File: config.mk
export PLATFORM = ihp-sg13g2
export DESIGN_NAME = interlock_fp_trip
export DESIGN_NICKNAME = d
export VERILOG_FILES = /design/src/rtl/adc_daq_pkg.sv /design/src/rtl/fp_mag_gt.sv /design/src/rtl/interlock_fp_trip.sv
export SDC_FILE = /design/constraint.sdc
export NUM_CORES = 1
export LEC_CHECK = 0
export BUFFER_PORTS_ARGS = -buffer_cell sg13g2_buf_2
export CAP_MARGIN = 20
export CORE_MARGIN = 30
export CORE_UTILIZATION = 30
export CTS_CLUSTER_DIAMETER = 100
export DETAILED_ROUTE_END_ITERATION = 8
export GPL_TIMING_DRIVEN = 0
export PLACE_DENSITY = 0.53
export SLEW_MARGIN = 10
export SYNTH_ARGS = -nofsm -noshare
export SYNTH_HDL_FRONTEND = slang
export SYNTH_SLANG_ARGS = --single-unit
export TNS_END_PERCENT = 100
File: constraint.sdc
create_clock -name trn_clk -period 2.4 [get_ports trn_clk]
set_input_delay 0.6 -clock trn_clk [delete_from_list [all_inputs] [get_ports trn_clk]]
set_output_delay 0.6 -clock trn_clk [all_outputs]
set_load 0.005 [all_outputs]
File: src/rtl/adc_daq_pkg.sv
// Shared ADC_DAQ definitions: interlock state encoding, register map and
// IEEE-754 single-precision helpers used by the floating-point trip logic.
package adc_daq_pkg;

  typedef enum logic [2:0] {
    ST_IDLE     = 3'd0,
    ST_ARMED    = 3'd1,
    ST_COUNTING = 3'd2,
    ST_TRIPPED  = 3'd3
  } ilck_state_t;

  localparam logic [10:0] ILCK_REG_PAGE = 11'd3;

  localparam logic [4:0] IDX_THRESHOLD = 5'd0;
  localparam logic [4:0] IDX_TRIP_N    = 5'd1;
  localparam logic [4:0] IDX_CTRL      = 5'd2;
  localparam int         NUM_REGS      = 3;

  localparam logic [7:0]  FP_EXP_NAN_INF  = 8'hFF;
  localparam logic [31:0] FP_MAG_MASK     = 32'h7FFF_FFFF;
  localparam logic [31:0] THRESHOLD_RESET = 32'h7F80_0000;

  function automatic logic fp_is_nan(input logic [31:0] v);
    return (v[30:23] == FP_EXP_NAN_INF) && (v[22:0] != 23'd0);
  endfunction

endpackage

File: src/rtl/fp_mag_gt.sv
// Combinational magnitude compare of two IEEE-754 singles; a NaN sample
// always counts as exceeding, infinities compare by their bit pattern.
module fp_mag_gt
  import adc_daq_pkg::*;
(
  input  logic [31:0] sample,
  input  logic [31:0] threshold,
  output logic        exceed
);

  logic [31:0] sample_mag;
  logic [31:0] threshold_mag;
  logic        sample_nan;

  // With the sign stripped, positive IEEE-754 ordering equals unsigned ordering.
  assign sample_mag    = sample & FP_MAG_MASK;
  assign threshold_mag = threshold & FP_MAG_MASK;
  assign sample_nan    = fp_is_nan(sample);

  assign exceed = sample_nan || (sample_mag > threshold_mag);

endmodule

File: src/rtl/interlock_fp_trip.sv
// Floating-point over-threshold interlock: trips after trip_n consecutive
// exceeding DSP samples and latches until cleared by a register write.
module interlock_fp_trip
  import adc_daq_pkg::*;
#(
  parameter int          DEFAULT_N = 4,
  parameter logic [10:0] REG_PAGE  = ILCK_REG_PAGE
) (
  input  logic        trn_clk,
  input  logic        pio_reset_n,
  input  logic [31:0] dsp_out,
  input  logic        dsp_valid,
  input  logic        acq_on,
  input  logic [15:0] reg_offset,
  input  logic [31:0] reg_data,
  input  logic        reg_wrt_en,
  output logic        interlock_n,
  output logic [31:0] trip_value,
  output logic [31:0] ilck_status
);

  ilck_state_t state_reg, state_next;
  logic [7:0]  count_reg, count_next;
  logic [31:0] threshold_reg, threshold_next;
  logic [7:0]  trip_n_reg, trip_n_next;
  logic        enable_reg, enable_next;
  logic        interlock_n_reg, interlock_n_next;
  logic [31:0] trip_value_reg, trip_value_next;
  logic [31:0] status_reg, status_next;

  logic                page_hit;
  logic [NUM_REGS-1:0] wr_hit;
  logic                clear;
  logic                exceed;
  logic                hit_sample;
  logic [7:0]          trip_n_eff;
  logic [7:0]          count_inc;

  // Register decode; generate index gi lines up with the IDX_* map.
  assign page_hit = reg_wrt_en && (reg_offset[15:5] == REG_PAGE);

  for (genvar gi = 0; gi < NUM_REGS; gi++) begin : g_wr_dec
    assign wr_hit[gi] = page_hit && (reg_offset[4:0] == 5'(gi));
  end

  assign clear = wr_hit[IDX_CTRL] && reg_data[1];

  always_comb begin
    threshold_next = threshold_reg;
    trip_n_next    = trip_n_reg;
    enable_next    = enable_reg;
    if (wr_hit[IDX_THRESHOLD]) threshold_next = reg_data;
    if (wr_hit[IDX_TRIP_N])    trip_n_next    = reg_data[7:0];
    if (wr_hit[IDX_CTRL])      enable_next    = reg_data[0];
  end

  fp_mag_gt u_mag_gt (
    .sample    (dsp_out),
    .threshold (threshold_reg),
    .exceed    (exceed)
  );

  assign hit_sample = dsp_valid && exceed;
  assign trip_n_eff = (trip_n_reg == 8'd0) ? 8'd1 : trip_n_reg;
  assign count_inc  = (count_reg == 8'hFF) ? 8'hFF : count_reg + 8'd1;

  // State and configuration registers.
  always_ff @(posedge trn_clk or negedge pio_reset_n) begin
    if (!pio_reset_n) begin
      state_reg     <= ST_IDLE;
      count_reg     <= 8'd0;
      threshold_reg <= THRESHOLD_RESET;
      trip_n_reg    <= 8'(DEFAULT_N);
      enable_reg    <= 1'b0;
    end else begin
      state_reg     <= state_next;
      count_reg     <= count_next;
      threshold_reg <= threshold_next;
      trip_n_reg    <= trip_n_next;
      enable_reg    <= enable_next;
    end
  end

  // Next-state logic; clear outranks a coincident sample in every state.
  always_comb begin
    state_next = state_reg;
    count_next = count_reg;
    case (state_reg)
      ST_IDLE: begin
        if (clear) count_next = 8'd0;
        if (enable_reg && acq_on) state_next = ST_ARMED;
      end
      ST_ARMED: begin
        if (!enable_reg || !acq_on) begin
          state_next = ST_IDLE;
          count_next = 8'd0;
        end else if (clear) begin
          count_next = 8'd0;
        end else if (hit_sample) begin
          count_next = 8'd1;
          state_next = (trip_n_eff <= 8'd1) ? ST_TRIPPED : ST_COUNTING;
        end
      end
      ST_COUNTING: begin
        if (!enable_reg || !acq_on) begin
          state_next = ST_IDLE;
          count_next = 8'd0;
        end else if (clear) begin
          count_next = 8'd0;
        end else if (dsp_valid) begin
          if (exceed) begin
            count_next = count_inc;
            if (count_inc == trip_n_eff) state_next = ST_TRIPPED;
          end else begin
            state_next = ST_ARMED;
            count_next = 8'd0;
          end
        end
      end
      ST_TRIPPED: begin
        if (clear) begin
          state_next = ST_ARMED;
          count_next = 8'd0;
        end
      end
      default: begin
        state_next = ST_IDLE;
        count_next = 8'd0;
      end
    endcase
  end

  // Output logic, computed from next values so registered outputs track the state.
  always_comb begin
    interlock_n_next = (state_next != ST_TRIPPED);
    trip_value_next  = trip_value_reg;
    if ((state_next == ST_TRIPPED) && (state_reg != ST_TRIPPED)) trip_value_next = dsp_out;
    status_next = {16'd0, count_next, 4'd0, enable_next, state_next};
  end

  always_ff @(posedge trn_clk or negedge pio_reset_n) begin
    if (!pio_reset_n) begin
      interlock_n_reg <= 1'b1;
      trip_value_reg  <= 32'd0;
      status_reg      <= 32'd0;
    end else begin
      interlock_n_reg <= interlock_n_next;
      trip_value_reg  <= trip_value_next;
      status_reg      <= status_next;
    end
  end

  assign interlock_n = interlock_n_reg;
  assign trip_value  = trip_value_reg;
  assign ilck_status = status_reg;

endmodule

Word level (Yosys, flattened, before mapping):

Cells that the tools add are included.

* magnitude comparators: 2
* equality and inequality tests: 12
* add/subtract/negate cells: 1
* reduce and logical (&&, ||, !) cells: 18
* multiplexer cells: 24

Operator list (count)
* two-way mux 8 bit: 10
* > comparator 31 bit: 1
* two-way mux 3 bit: 10
* case mux 8 bit (3 select lines): 1
* nonzero test 23 bit: 1
* equality test 8 bit (second input constant): 2
* case mux 3 bit (4 select lines): 1
* equality test 11 x 2 -> 1 bit (second input constant): 1
* equality test 3 x 2 -> 1 bit (second input constant): 3
* logical AND 1 bit: 9
* adder 8 x 1 -> 8 bit (second input constant): 1
* equality test 8 bit: 1
* less-or-equal comparator 8 x 1 -> 1 bit (second input constant): 1
* zero test 8 bit: 1
* inequality test 3 x 2 -> 1 bit (second input constant): 2
* equality test 5 x 1 -> 1 bit (second input constant): 1
* equality test 5 x 2 -> 1 bit (second input constant): 1
* zero test 5 bit: 1
* equality test 3 x 1 -> 1 bit (second input constant): 1
* zero test 3 bit: 1
* zero test 1 bit: 2
* logical OR 1 bit: 2
* two-way mux 1 bit: 2
* OR reduction 2 bit: 1

* register bits: 96
* input bits: 85
* output and inout bits: 65
* logic and storage cells: 65

Longest topological paths before layout:

Gate-level depths: netlist (run 1).

* depth after elaboration: 11
* mapped depth: 14
* gate-level depth less buffers: 9

Modules after synthesis:

A second synthesis (run 1) with hierarchy kept.

* cell total of the unflattened synthesis: 756
* area total of the unflattened synthesis: 11074.9 um2

By module, submodules not included
* interlock_fp_trip: instances 1, cells an instance 621, sequential area each 4115.1 um2, area an instance 9681.4 um2
* fp_mag_gt: instances 1, cells an instance 135, sequential area each 0.0 um2, area an instance 1393.5 um2

Worst setup path after synthesis (run 1):

Ideal clock, no wire load.

* kind: input-to-reg
* start: input port dsp_out[25]
* end: register trip_value_reg[10], in the netlist trip_value[10]
* required time: 2.278 ns
* buffers on the path: 2
* stages on the path: 11
* slack: 0.320 ns
* arrival: 1.958 ns
* library setup time: 0.122 ns
* path through: xnor2_1 > or4_1 > or4_1 > nor4_2 > mux2_1 > a21oi_2 > a21o_2 > nand3_1 > buf_8 > buf_16 > mux2_1

* longest elaborated chain between the ends: 10
* elaborated cells on any way between the ends: 15
* classes of those cells: order compare: 1; eq/ne: 2; mux: 8; reduce/logical: 4

Ends and longest elaborated chain
* from (decl): line interlock_fp_trip.sv:11 `input logic [31:0] dsp_out,`
* parallel branches: the longest is 2 deep, another holds > comparator 31 bit
* logical OR 1 bit (*): line fp_mag_gt.sv:20 `assign exceed = sample_nan || (sample_mag > threshold_mag);`
* two-way mux 3 bit / logical AND 1 bit (equally long branches): line interlock_fp_trip.sv:111, interlock_fp_trip.sv:63
* two-way mux 3 bit (on tied branches): line interlock_fp_trip.sv:110, interlock_fp_trip.sv:99
* two-way mux 3 bit (on tied branches): line interlock_fp_trip.sv:108, interlock_fp_trip.sv:97
* two-way mux 3 bit (on tied branches): line interlock_fp_trip.sv:105, interlock_fp_trip.sv:94
* case mux 3 bit (4 select lines) (*): line interlock_fp_trip.sv:88 `case (state_reg)`
* named net state_next[1]: line interlock_fp_trip.sv:22 `ilck_state_t state_reg, state_next;`
* equality test 3 x 2 -> 1 bit (*): line interlock_fp_trip.sv:137 `if ((state_next == ST_TRIPPED) && (state_reg != ST_TRIPPED)) trip_value_next = dsp_out;`
* logical AND 1 bit (*): line interlock_fp_trip.sv:137
* to (signal assigned): line interlock_fp_trip.sv:148 `trip_value_reg <= trip_value_next;`
* to (decl): line interlock_fp_trip.sv:28 `logic [31:0] trip_value_reg, trip_value_next;`

Mark *: on every way through the listed nets, which the timed path passes.
A chain may end at the register's enable or synchronous reset.

Worst setup path after layout (run 1):

* start: input port reg_offset[11]
* end: register trip_value_reg[10], in the netlist trip_value[10]

* longest elaborated chain between the ends: 9
* elaborated cells on any way between the ends: 12
* classes of those cells: eq/ne: 2; mux: 6; reduce/logical: 4

Ends and longest elaborated chain
* from (decl): line interlock_fp_trip.sv:14 `input logic [15:0] reg_offset,`
* equality test 11 x 2 -> 1 bit (*): line interlock_fp_trip.sv:40 `assign page_hit = reg_wrt_en && (reg_offset[15:5] == REG_PAGE);`
* logical AND 1 bit (*): line interlock_fp_trip.sv:40
* logical AND 1 bit (*): line interlock_fp_trip.sv:43 `assign wr_hit[gi] = page_hit && (reg_offset[4:0] == 5'(gi));`
* logical AND 1 bit (*): line interlock_fp_trip.sv:46 `assign clear = wr_hit[IDX_CTRL] && reg_data[1];`
* two-way mux 3 bit (on tied branches): line interlock_fp_trip.sv:108, interlock_fp_trip.sv:97
* two-way mux 3 bit (on tied branches): line interlock_fp_trip.sv:105, interlock_fp_trip.sv:94
* case mux 3 bit (4 select lines) (*): line interlock_fp_trip.sv:88
* named net state_next[0]: line interlock_fp_trip.sv:22
* equality test 3 x 2 -> 1 bit (*): line interlock_fp_trip.sv:137
* logical AND 1 bit (*): line interlock_fp_trip.sv:137

The timed path passes the listed nets; every way through them passes the cells marked *.

==> results of run 1 <==
[Yosys cell counts, drive strengths merged]
master,instances
nor3,16
a21oi,23
nor2,25
a21o,9
or2,7
nor2b,13
inv,23
nand3b,2
and3,7
nand3,14
a221oi,7
tielo,1
nand4,13
buf,51
nand2b,29
or4,3
a22oi,9
xor2,9
or3,2
nor4,12
o21ai,40
mux2,63
dfrbpq,83
and2,8
xnor2,11
nand2,29
and4,7
[metrics by stage]
stage | instances | instance area, sq um | util, % | hold slack (ns) | setup slack, ns
after floorplan | 536 | 9160 | - | 0.272 | 0.320
after global placement | 660 | 10300 | 35.0 | 0.286 | -0.0775
after detailed placement | 688 | 10500 | 35.7 | 0.293 | -0.401
after CTS | 718 | 11300 | 38.5 | 0.302 | 0.00269
after global routing | 721 | 11400 | 38.7 | 0.324 | 0.00567
final | 721 | 11400 | 38.7 | 0.302 | 0.149
[area by class of cell]
cell class | count | area, sq um | share of cell area [%]
plain buffers | 51 | 711 | 6.26
clock buffers | 17 | 749 | 6.59
clock inverters | 13 | 70.8 | 0.623
inverters | 23 | 125 | 1.10
multi-input cells | 358 | 4120 | 36.2
flip-flops and latches | 83 | 4070 | 35.8
tie cells | 21 | 152 | 1.34
repair buffers | 155 | 1370 | 12.1
[what timing repair did]
| item | 4_1_cts | 5_1_grt |
|---|---|---|
| pin swaps | 0 | 4 |
| setup buffers | 0 | 3 |
| setup endpoints to repair | 24 | 28 |
| resized for setup | 4 | 6 |
[worst min-delay path by stage]
stage	end	slack [ns]	depth (start not counted)
2_1_floorplan	threshold_reg[26]	0.27	2
3_3_place_gp	threshold_reg[26]	0.29	2
3_5_place_dp	threshold_reg[24]	0.29	2
4_1_cts	threshold_reg[24]	0.30	2
5_1_grt	threshold_reg[24]	0.32	2
6_report	threshold_reg[23]	0.30	2
[kinds of logic after synthesis]
group                  Yosys count  synth area share [%]
AND/OR/NAND/NOR                187                  19.6
AO/OA/AOI/OAI                   88                  9.98
flip-flops                      83                  45.1
buffers and inverters           74                  9.28
multiplexers                    63                  12.7
XOR/XNOR                        20                  3.22
other                            1                0.0806
[report_power, final]
| part | internal [W] | switching (W) |
|---|---|---|
| logic | 0.0000654 | 0.0000826 |
| registers | 0.00186 | 0.000000137 |
| clock network | 0.00101 | 0.000483 |
| total | 0.00294 | 0.000565 |
[worst max-delay path, stage by stage]
cell and delay, ns:
sg13g2_buf_2 0.06, sg13g2_or3_1 0.15, sg13g2_nor4_2 0.24, sg13g2_nand4_1 0.24, sg13g2_and3_2 0.19, sg13g2_nand2b_1 0.05, sg13g2_or4_1 0.09, sg13g2_nand4_1 0.18
sg13g2_nand3_1 0.11, sg13g2_buf_8 0.12, sg13g2_buf_16 0.08, sg13g2_buf_2 0.15, sg13g2_mux2_1 0.19
[per-layer routing]
metal,up-vias,GRT usage (%)
Metal5,-,0
Metal4,0,0
Metal3,73,8.87
Metal2,1933,15.3
Metal1,2230,-
==> out/qor.csv, run 1 <==
stage,metric,value,unit
run_status,violated_checks,fanout limit,
final_layout,post_route_cells_drive_above_1_share,24.7,%
synthesis,synth_area_leaders,"sg13g2_dfrbpq_1 45%, sg13g2_mux2_1 13%, sg13g2_o21ai_1 4.0%, sg13g2_nand2b_1 2.8%, sg13g2_buf_1 2.7%",
worst_setup_path,timing.critical_path.fanout_max,8,
routing,route.metal3.wl,9.92,mm
clocking,clkSlewWorstSetupHoldPaths,0.03,ns
power_and_ir_drop,post-layout-total-power,0.00351,W
clocking,numCtsBuffers,17,
global_routing,grt.overflow.total,0,
routing,drc_errors,0,
worst_setup_path,reg2regPathDepth,16,
synthesis,synth_area,0.00901,sq mm
routing,drt_iter0_drc,201,
worst_setup_path,reg2reg_slack,0.15,ns
run_status,outcome,"finished, violations left",
global_routing,largest_net_degree_at_the_start_of_global_routing,17,
global_routing,grt_pass1_vias,4512,
timing,finalCritPeriodShare,93.8,%
worst_setup_path,critical_path_arrival,2.43,ns
timing,drv_slew,0,
power_and_ir_drop,total_leakage_power,1200,nW
worst_setup_path,capture_instance_of_the_worst_register_to_register_path,trip_value[10],
floorplanning,taps,0,
hold_path,holdCritStartpoint,threshold_reg[23],
place,dp.final_hpwl,19.8,mm
routing,route.top_layer_used,Metal4,
timing,setup_violations,0,
floorplanning,rows,45,
clocking,worstSkewPairLatency,0.30,ns
routing,metal4WireLength,401,microns
synthesis,syn-instance-count,516,
floorplanning,initial_standard_cell_utilization_of_the_core,30.7,%
final_layout,filler_cell_count,1862,
final_layout,layout-area-overhead-vs-synth,26.1,%
worst_setup_path,end_kind,flip-flop,
timing,worst_clock_skew,0.00483,ns
final_layout,design.final.nets,795,
clocking,cts-hold-fix-buffers,0,
clocking,htreeDepth,4,
routing,route.final.wire_length,23.9,mm
timing,worst_pin_slew,0.329,ns
floorplanning,design.portCount,150,
final_layout,layout.cells.most_common_list,"129 x sg13g2_buf_2, 83 x sg13g2_dfrbpq_1, 62 x sg13g2_mux2_1, 58 x sg13g2_buf_1, 40 x sg13g2_o21ai_1",
timing,period_needed,2.25,ns
synthesis,synth-warning-count,1,
worst_setup_path,worst-setup-path-type,input pin to flip-flop,
clocking,ctsRootBufferMaster,sg13g2_buf_8,
global_routing,track_usage,5.87,%
synthesis,synth_area_leader_cell,sg13g2_dfrbpq_1,
final_layout,largest_register_ffs,32,
timing,fmaxAchievable,444,MHz
timing,fanout_violations,1,
job,number_of_max_capacitance_violations_reported,0,
clocking,clock_path_buffers,2,
floorplanning,fp.dieArea,0.0544,sq mm
global_routing,wire_length_of_the_first_global_routing_pass,34.7,mm
synthesis,synth.ff_latch_count,83,
synthesis,synth_top_cell_area_share,45.1,%
place,globalplace.congestion,0.541,
routing,dr.pass1.iters,4,
place,port-buffer-count,124,
worst_setup_path,crit_required,2.58,ns
clocking,clock_tree_from_tritoncts,done,
final_layout,num_antenna_cells,0,
floorplanning,coreArea,0.0294,sq mm
routing,avgRoutedWirePerCell,33.2,microns
timing,timing.setup.tns,0,ns
synthesis,synth-seq-area-share,45.1,%
synthesis,postSynthAreaPerCell,17.5,sq um
synthesis,ys_types,36,
worst_setup_path,timing.rr.start,count_reg[1],
final_layout,final_common_cell,sg13g2_buf_2,
timing,finalHoldViolations,0,
floorplanning,die_height,233,microns
routing,via_count,4236,
power_and_ir_drop,power_density,309,mW/mm^2
power_and_ir_drop,ir_worst_vdd,4550,uV
routing,avgViaCountPerCell,5.88,
floorplanning,floorplan.die.width,233,microns
routing,detail_route.wirelength.metal2,13.6,mm
global_routing,antenna_violations_before_repair,0,
timing,rsz_0062_raised_after_global_routing,false,
worst_setup_path,cp-endpoint,trip_value[10],
clocking,clock-sinks,83,
worst_setup_path,critical_path.startpoint,reg_offset[11],
hold_path,worst_hold_path_type,flip-flop to flip-flop,
timing,maxSlewHeadroom,86.9,%
worst_setup_path,start_kind,input pin,
routing,final_antenna_net_count,0,
(Power assumes the default switching activity.)
==> inputs of run 2 (changes only) <==
--- a/config.mk
+++ b/config.mk
@@ -12,7 +12,7 @@
 export CTS_CLUSTER_DIAMETER = 100
 export DETAILED_ROUTE_END_ITERATION = 8
 export GPL_TIMING_DRIVEN = 0
-export PLACE_DENSITY = 0.53
+export PLACE_DENSITY = 0.55
 export SLEW_MARGIN = 10
 export SYNTH_ARGS = -nofsm -noshare
 export SYNTH_HDL_FRONTEND = slang
==> constraint.sdc (replaced) <==
create_clock -name trn_clk -period 1.9 [get_ports trn_clk]
set_input_delay 0.475 -clock trn_clk [delete_from_list [all_inputs] [get_ports trn_clk]]
set_output_delay 0.475 -clock trn_clk [all_outputs]
set_load 0.005 [all_outputs]
==> run 2 against run 1 <==
Compared with the run above: the flow finishes with violations (fanout limit, setup timing); utilization is 1.8 points higher; cell count is 3.7% higher; critical path depth stayed put; die area stayed put; flip-flop and latch count stayed put; clock skew is 0.0088 ns higher; hold slack better by 0.0026 ns.
==> out/qor.csv, run 2 (synthesized netlist as in run 1, its figures left out) <==
stage,metric,value,unit,change
final_layout,final-seq-area,0.00408,sq mm,was 0.00407 sq mm
routing,final_antenna_net_count,0,,unchanged
timing,fmaxAchievable,505,MHz,
routing,drc_errors,0,,unchanged
routing,metal4WireLength,791,microns,was 401 microns
timing,timing.setup.tns,-2.08,ns,was 0 ns
routing,route.metal3.wl,10.4,mm,was 9.92 mm
routing,avgRoutedWirePerCell,32.4,microns,was 33.2 microns
clocking,worstSkewPairLatency,0.31,ns,was 0.30 ns
timing,setup_violations,30,,was 0
timing,rsz_0062_raised_after_global_routing,true,,was false
floorplanning,design.portCount,150,,unchanged
timing,final_critical_path_setup_slack,-0.0815,ns,was 0.149 ns
clocking,numCtsBuffers,17,,unchanged
global_routing,grt_util_metal2,14.9,%,was 15.3%
worst_setup_path,start_kind,input pin,,unchanged
hold_path,worst_hold_path_type,flip-flop to flip-flop,,unchanged
job,number_of_max_capacitance_violations_reported,0,,unchanged
power_and_ir_drop,total_leakage_power,1180,nW,was 1200 nW
final_layout,post_route_cells_drive_above_1_share,27.4,%,was 24.7%
global_routing,top_usage_layer,Metal2,,unchanged
timing,maxSlewHeadroom,88.2,%,was 86.9%
global_routing,antenna_violations_before_repair,0,,unchanged
global_routing,groute.layer.metal4.usage,0.392,%,was 0%
timing,finalHoldViolations,0,,unchanged
routing,via_count,4395,,was 4236
place,placement.setup.worst_slack,-0.810,ns,was -0.401 ns
worst_setup_path,timing.critical_path.fanout_max,8,,unchanged
worst_setup_path,worst-setup-path-type,input pin to flip-flop,,unchanged
global_routing,grt_pass1_vias,4711,,was 4512
power_and_ir_drop,ir_worst_vdd,5120,uV,was 4550 uV
final_layout,design.final.nets,822,,was 795
final_layout,num_antenna_cells,0,,unchanged
clocking,ctsRootBufferMaster,sg13g2_buf_8,,unchanged
clocking,clock_tree_from_tritoncts,done,,unchanged
global_routing,globalRoutemetal3Util,9.19,%,was 8.87%
final_layout,final_common_cell,sg13g2_buf_2,,unchanged
run_status,outcome,"finished, violations left",,unchanged
timing,drv_slew,0,,unchanged
timing,finalCritPeriodShare,104,%,
clocking,htreeDepth,4,,unchanged
routing,dr.pass1.iters,4,,unchanged
global_routing,track_usage,5.96,%,was 5.87%
final_layout,filler_cell_count,1822,,was 1862
global_routing,grt.overflow.total,0,,unchanged
worst_setup_path,end_kind,flip-flop,,unchanged
final_layout,multi_input_comb_area,0.00416,sq mm,was 0.00412 sq mm
global_routing,largest_net_degree_at_the_start_of_global_routing,17,,unchanged
clocking,clock-sinks,83,,unchanged
global_routing,wire_length_of_the_first_global_routing_pass,35.6,mm,was 34.7 mm
floorplanning,die_height,233,microns,unchanged
floorplanning,taps,0,,unchanged
final_layout,largest_register_ffs,32,,unchanged
floorplanning,coreArea,0.0294,sq mm,unchanged
timing,worst_clock_skew,0.0136,ns,was 0.00483 ns
timing,period_needed,1.98,ns,
worst_setup_path,crit_required,2.08,ns,was 2.58 ns
routing,drt_iter0_drc,127,,was 201
final_layout,layout.cells.most_common_list,"131 x sg13g2_buf_2, 78 x sg13g2_dfrbpq_1, 69 x sg13g2_buf_1, 62 x sg13g2_mux2_1, 40 x sg13g2_o21ai_1",,"was 129 x sg13g2_buf_2, 83 x sg13g2_dfrbpq_1, 62 x sg13g2_mux2_1, 58 x sg13g2_buf_1, 40 x sg13g2_o21ai_1"
routing,detail_route.wirelength.metal2,13.0,mm,was 13.6 mm
timing,fanout_violations,1,,unchanged
timing,worst_pin_slew,0.295,ns,was 0.329 ns
place,port-buffer-count,124,,unchanged
routing,avgViaCountPerCell,5.88,,about the same
place,globalplace.congestion,0.557,,was 0.541
floorplanning,initial_standard_cell_utilization_of_the_core,30.7,%,unchanged
place,dp.final_hpwl,19.6,mm,was 19.8 mm
final_layout,layout-area-overhead-vs-synth,32.0,%,was 26.1%
run_status,violated_checks,"fanout limit, setup timing",,was fanout limit
floorplanning,rows,45,,unchanged
floorplanning,fp.dieArea,0.0544,sq mm,unchanged
power_and_ir_drop,power_density,373,mW/mm^2,was 309 mW/mm^2
floorplanning,floorplan.die.width,233,microns,unchanged
clocking,clkSlewWorstSetupHoldPaths,0.03,ns,about the same
power_and_ir_drop,post-layout-total-power,0.00443,W,was 0.00351 W
routing,route.final.wire_length,24.2,mm,was 23.9 mm
clocking,clock_path_buffers,2,,unchanged
worst_setup_path,critical_path_arrival,2.16,ns,was 2.43 ns
[run 2: cell count changes in the layout (fill, tap and decap cells not counted), moves of 2 or more]
cell             change
sg13g2_buf_1        +11
sg13g2_buf_16        +4
sg13g2_buf_2         +2
sg13g2_buf_4         +4
sg13g2_buf_8         +6
sg13g2_dfrbpq_1      -5
sg13g2_dfrbpq_2      +5
sg13g2_nor3_1        -2
sg13g2_nor3_2        +2
sg13g2_nor4_1        -2
sg13g2_nor4_2        +2
[run 2: what timing repair did]
item,CTS,global route
pin swaps,18,13
endpoints found under the setup margin,48,47
setup buffers,25,13
endpoints found under the hold margin,0,0
resized for setup,33,25
hold buffers,0,0
[run 2: final timing paths]
check	start	end	slack, ns	cells past startpoint
setup / recovery	dsp_out[26]	trip_value[16]	-0.08	13
hold / removal	threshold_reg[23]	threshold_reg[23]	0.30	2
setup reg to reg	count_reg[2]	trip_value[16]	-0.06	15
hold reg to reg	threshold_reg[23]	threshold_reg[23]	0.30	2
max in group asynchronous	pio_reset_n	threshold_reg[11]	0.78	4
min in group asynchronous	pio_reset_n	trip_value[31]	0.59	2
[run 2: where the power goes]
part	internal [W]	total (W)	switching, W
registers	0.00235	0.00235	0.000000189
logic	0.0000887	0.000193	0.000104
clock network	0.00128	0.00189	0.000605
[run 2: stage by stage]
step / cell area (sq um) / cells / utilization (%) / hold slack [ns]
2_1_floorplan: 9160 / 536 / - / 0.272
3_3_place_gp: 10300 / 660 / 35.0 / 0.286
3_5_place_dp: 10500 / 688 / 35.7 / 0.289
4_1_cts: 11700 / 743 / 40.0 / 0.283
5_1_grt: 11900 / 748 / 40.5 / 0.297
6_report: 11900 / 748 / 40.5 / 0.305
[run 2: layer usage]
metal	vias to the layer above	share of wire [%]
Metal1	2295	-
Metal3	107	43
Metal5	-	0
Metal2	1993	54
Metal4	0	3.3
[run 2: final cells by class]
| type | count | share of cell area (%) |
|---|---|---|
| Clock inverter | 13 | 0.595 |
| Multi-Input combinational cell | 358 | 35.0 |
| Buffer | 47 | 5.43 |
| Sequential cell | 83 | 34.3 |
| Timing Repair Buffer | 186 | 16.1 |
| Clock buffer | 17 | 6.30 |
| Tie cell | 21 | 1.28 |
| Inverter | 23 | 1.05 |
[run 2: critical path: stages]
cell and delay, ns:
sg13g2_buf_16 0.06, sg13g2_and2_1 0.08, sg13g2_or4_1 0.22, sg13g2_or4_1 0.23, sg13g2_nor4_2 0.19, sg13g2_mux2_2 0.19, sg13g2_nand3b_1 0.09, sg13g2_nand4_1 0.09
sg13g2_nand3_1 0.13, sg13g2_buf_8 0.13, sg13g2_buf_16 0.08, sg13g2_buf_16 0.07, sg13g2_mux2_1 0.13
==> inputs of run 3 (changes only) <==
--- a/config.mk
+++ b/config.mk
@@ -13,7 +13,7 @@
 export DETAILED_ROUTE_END_ITERATION = 8
 export GPL_TIMING_DRIVEN = 0
 export PLACE_DENSITY = 0.55
-export SLEW_MARGIN = 10
+export REMOVE_ABC_BUFFERS = 1
 export SYNTH_ARGS = -nofsm -noshare
 export SYNTH_HDL_FRONTEND = slang
 export SYNTH_SLANG_ARGS = --single-unit
==> constraint.sdc (replaced) <==
create_clock -name trn_clk -period 1.8 [get_ports trn_clk]
set_input_delay 0.45 -clock trn_clk [delete_from_list [all_inputs] [get_ports trn_clk]]
set_output_delay 0.45 -clock trn_clk [all_outputs]
set_load 0.005 [all_outputs]
==> run 3 against run 2 <==
Compared with the run above: the flow still finishes with violations (fanout limit, setup timing); highest routed layer unchanged; worst setup slack worse by 0.11 ns; flip-flop and latch count is the same; largest power group unchanged; first-iteration DRC count is 72% higher; largest cell class unchanged; non-clock buffer count down 14.
==> out/qor.csv, run 3 (synthesized netlist as in run 1, its figures left out) <==
stage,metric,value,unit,change
run_status,outcome,"finished, violations left",,unchanged
run_status,violated_checks,"fanout limit, setup timing",,unchanged
global_routing,track_usage,6.06,%,was 5.96%
worst_setup_path,start_kind,flip-flop,,was input pin
worst_setup_path,cp_num_buf_inv,6,,was 4
global_routing,largest_net_degree_at_the_start_of_global_routing,17,,unchanged
clocking,cts-hold-fix-buffers,0,,unchanged
job,number_of_max_capacitance_violations_reported,0,,unchanged
final_layout,multi_input_comb_area,0.00415,sq mm,was 0.00416 sq mm
floorplanning,taps,0,,unchanged
final_layout,filler_cell_count,1849,,was 1822
floorplanning,design.portCount,150,,unchanged
place,globalplace.congestion,0.561,,was 0.557
worst_setup_path,capture_instance_of_the_worst_register_to_register_path,trip_value[0],,was trip_value[16]
floorplanning,coreArea,0.0294,sq mm,unchanged
worst_setup_path,critical-path-top-delay-family,simple AND/OR/NAND/NOR gates,,unchanged
routing,final_antenna_net_count,0,,unchanged
final_layout,largest_register_ffs,32,,unchanged
routing,avgViaCountPerCell,5.96,,was 5.88
routing,route.metal3.wl,10.9,mm,was 10.4 mm
timing,final_critical_path_setup_slack,-0.189,ns,was -0.0815 ns
timing,fanout_violations,1,,unchanged
power_and_ir_drop,total_leakage_power,1190,nW,was 1180 nW
routing,route.final.wire_length,24.7,mm,was 24.2 mm
worst_setup_path,crit_required,1.98,ns,was 2.08 ns
routing,metal4WireLength,740,microns,was 791 microns
hold_path,worst_hold_path_type,input pin to flip-flop,,was flip-flop to flip-flop
clocking,clkSlewWorstSetupHoldPaths,0.03,ns,about the same
global_routing,grt.overflow.total,0,,unchanged
worst_setup_path,critical_path.startpoint,count_reg[0],,was dsp_out[26]
routing,avgRoutedWirePerCell,33.7,microns,was 32.4 microns
floorplanning,floorplan.die.width,233,microns,unchanged
timing,finalHoldViolations,0,,unchanged
worst_setup_path,critPathMaxStageDelay,0.25,ns,was 0.23 ns
final_layout,post-route-util,39.5,%,was 40.5%
worst_setup_path,critical_path_arrival,2.17,ns,was 2.16 ns
worst_setup_path,timing.critical_path.cells,buf_8 -> buf_1 -> nand4_1 -> buf_2 -> nor4_1 -> o21ai_1 -> o21ai_1 -> a22oi_1 -> or4_1 -> nand4_1 -> nand3_1 -> buf_8 -> buf_16 -> buf_16 -> mux2_1,,was buf_16 -> and2_1 -> or4_1 -> or4_1 -> nor4_2 -> mux2_2 -> nand3b_1 -> nand4_1 -> nand3_1 -> buf_8 -> buf_16 -> buf_16 -> mux2_1
routing,via_count,4375,,was 4395
timing,drv_slew,0,,unchanged
worst_setup_path,worst-setup-path-type,flip-flop to flip-flop,,was input pin to flip-flop
timing,period_needed,1.99,ns,
final_layout,post_route_cells_drive_above_1_share,27.1,%,was 27.4%
worst_setup_path,timing.rr.start,count_reg[0],,was count_reg[2]
worst_setup_path,timing.critical_path.fanout_max,8,,unchanged
clocking,htreeDepth,4,,unchanged
clocking,clock_tree_from_tritoncts,done,,unchanged
final_layout,layout-area-overhead-vs-synth,28.8,%,was 32.0%
worst_setup_path,worstSetupPathDepth,15,,was 13
global_routing,antenna_violations_before_repair,0,,unchanged
global_routing,wire_length_of_the_first_global_routing_pass,35.9,mm,was 35.6 mm
routing,dr.pass1.iters,4,,unchanged
floorplanning,fp.dieArea,0.0544,sq mm,unchanged
worst_setup_path,reg2regPathDepth,15,,unchanged
timing,worst_clock_skew,0.0229,ns,was 0.0136 ns
clocking,numCtsBuffers,17,,unchanged
global_routing,grt_pass1_vias,4627,,was 4711
clocking,clock_path_buffers,2,,unchanged
final_layout,design.final.nets,808,,was 822
timing,rsz_0062_raised_after_global_routing,true,,unchanged
clocking,worstSkewPairLatency,0.31,ns,about the same
clocking,ctsRootBufferMaster,sg13g2_buf_8,,unchanged
worst_setup_path,reg2reg_slack,-0.19,ns,was -0.06 ns
timing,maxSlewHeadroom,87.9,%,was 88.2%
timing,finalCritPeriodShare,111,%,
floorplanning,die_height,233,microns,unchanged
final_layout,final_common_cell,sg13g2_buf_2,,unchanged
timing,worst_pin_slew,0.304,ns,was 0.295 ns
floorplanning,rows,45,,unchanged
clocking,clock-sinks,83,,unchanged
place,placement.setup.worst_slack,-1.38,ns,was -0.810 ns
floorplanning,initial_standard_cell_utilization_of_the_core,30.7,%,unchanged
place,port-buffer-count,127,,was 124
worst_setup_path,critical-path-slowest-cell,sg13g2_or4_1,,unchanged
worst_setup_path,cp-endpoint,trip_value[0],,was trip_value[16]
final_layout,final-seq-area,0.00409,sq mm,was 0.00408 sq mm
final_layout,num_antenna_cells,0,,unchanged
routing,drt_iter0_drc,219,,was 127
timing,setup_violations,32,,was 30
place,dp.final_hpwl,19.8,mm,was 19.6 mm
power_and_ir_drop,power_density,403,mW/mm^2,was 373 mW/mm^2
worst_setup_path,end_kind,flip-flop,,unchanged
final_layout,layout.cells.most_common_list,"129 x sg13g2_buf_2, 71 x sg13g2_dfrbpq_1, 70 x sg13g2_buf_1, 62 x sg13g2_mux2_1, 40 x sg13g2_o21ai_1",,"was 131 x sg13g2_buf_2, 78 x sg13g2_dfrbpq_1, 69 x sg13g2_buf_1, 62 x sg13g2_mux2_1, 40 x sg13g2_o21ai_1"
power_and_ir_drop,ir_worst_vdd,3320,uV,was 5120 uV
routing,detail_route.wirelength.metal2,13.0,mm,about the same
timing,fmaxAchievable,503,MHz,
routing,drc_errors,0,,unchanged
## run 3: power by group
group / total [W] / internal [W] / switching, W
combinational: 0.000209 / 0.0000974 / 0.000111
clock: 0.00198 / 0.00135 / 0.000627
sequential: 0.00248 / 0.00248 / 0.000000217
## run 3: repair_timing
item | CTS | global route
setup buffers | 53 | 13
endpoints found under the setup margin | 39 | 40
gates resized for setup | 59 | 13
pin swaps | 23 | 10
## run 3: worst min-delay path by stage
stage / end / startpoint / slack, ns / cells past startpoint
finish: threshold_reg[24] / reg_data[24] / 0.27 / 2
global route: threshold_reg[24] / reg_data[24] / 0.21 / 2
CTS: threshold_reg[24] / reg_data[24] / 0.27 / 2
detailed placement: threshold_reg[26] / threshold_reg[26] / 0.29 / 2
global placement: threshold_reg[26] / threshold_reg[26] / 0.28 / 2
floorplan: threshold_reg[26] / threshold_reg[26] / 0.27 / 2
## run 3: per-layer routing
metal / global-route usage, % / share of wire, %
Metal5: 0 / 0
Metal4: 0.216 / 3.0
Metal3: 9.66 / 44
Metal2: 15.0 / 53
## run 3: layout make-up
type                    instances  share of cell area, %
multi-input cells             358                   35.8
flip-flops and latches         83                   35.2
repair buffers                219                   19.5
clock buffers                  17                   6.46
tie cells                      21                   1.31
inverters                      23                   1.08
clock inverters                13                  0.610
## run 3: metrics by stage
stage / cells / cell area [sq um] / power [W] / TNS, ns / hold WS, ns
3_5_place_dp: 648 / 9860 / 0.00269 / -46.26 / 0.287
5_1_grt: 734 / 11600 / 0.00483 / -10.66 / 0.208
6_report: 734 / 11600 / 0.00467 / -4.81 / 0.275
4_1_cts: 726 / 11500 / 0.00471 / -5.23 / 0.274
2_1_floorplan: 485 / 8440 / 0.00256 / -48.41 / 0.272
3_3_place_gp: 612 / 9600 / 0.00268 / -104.42 / 0.284
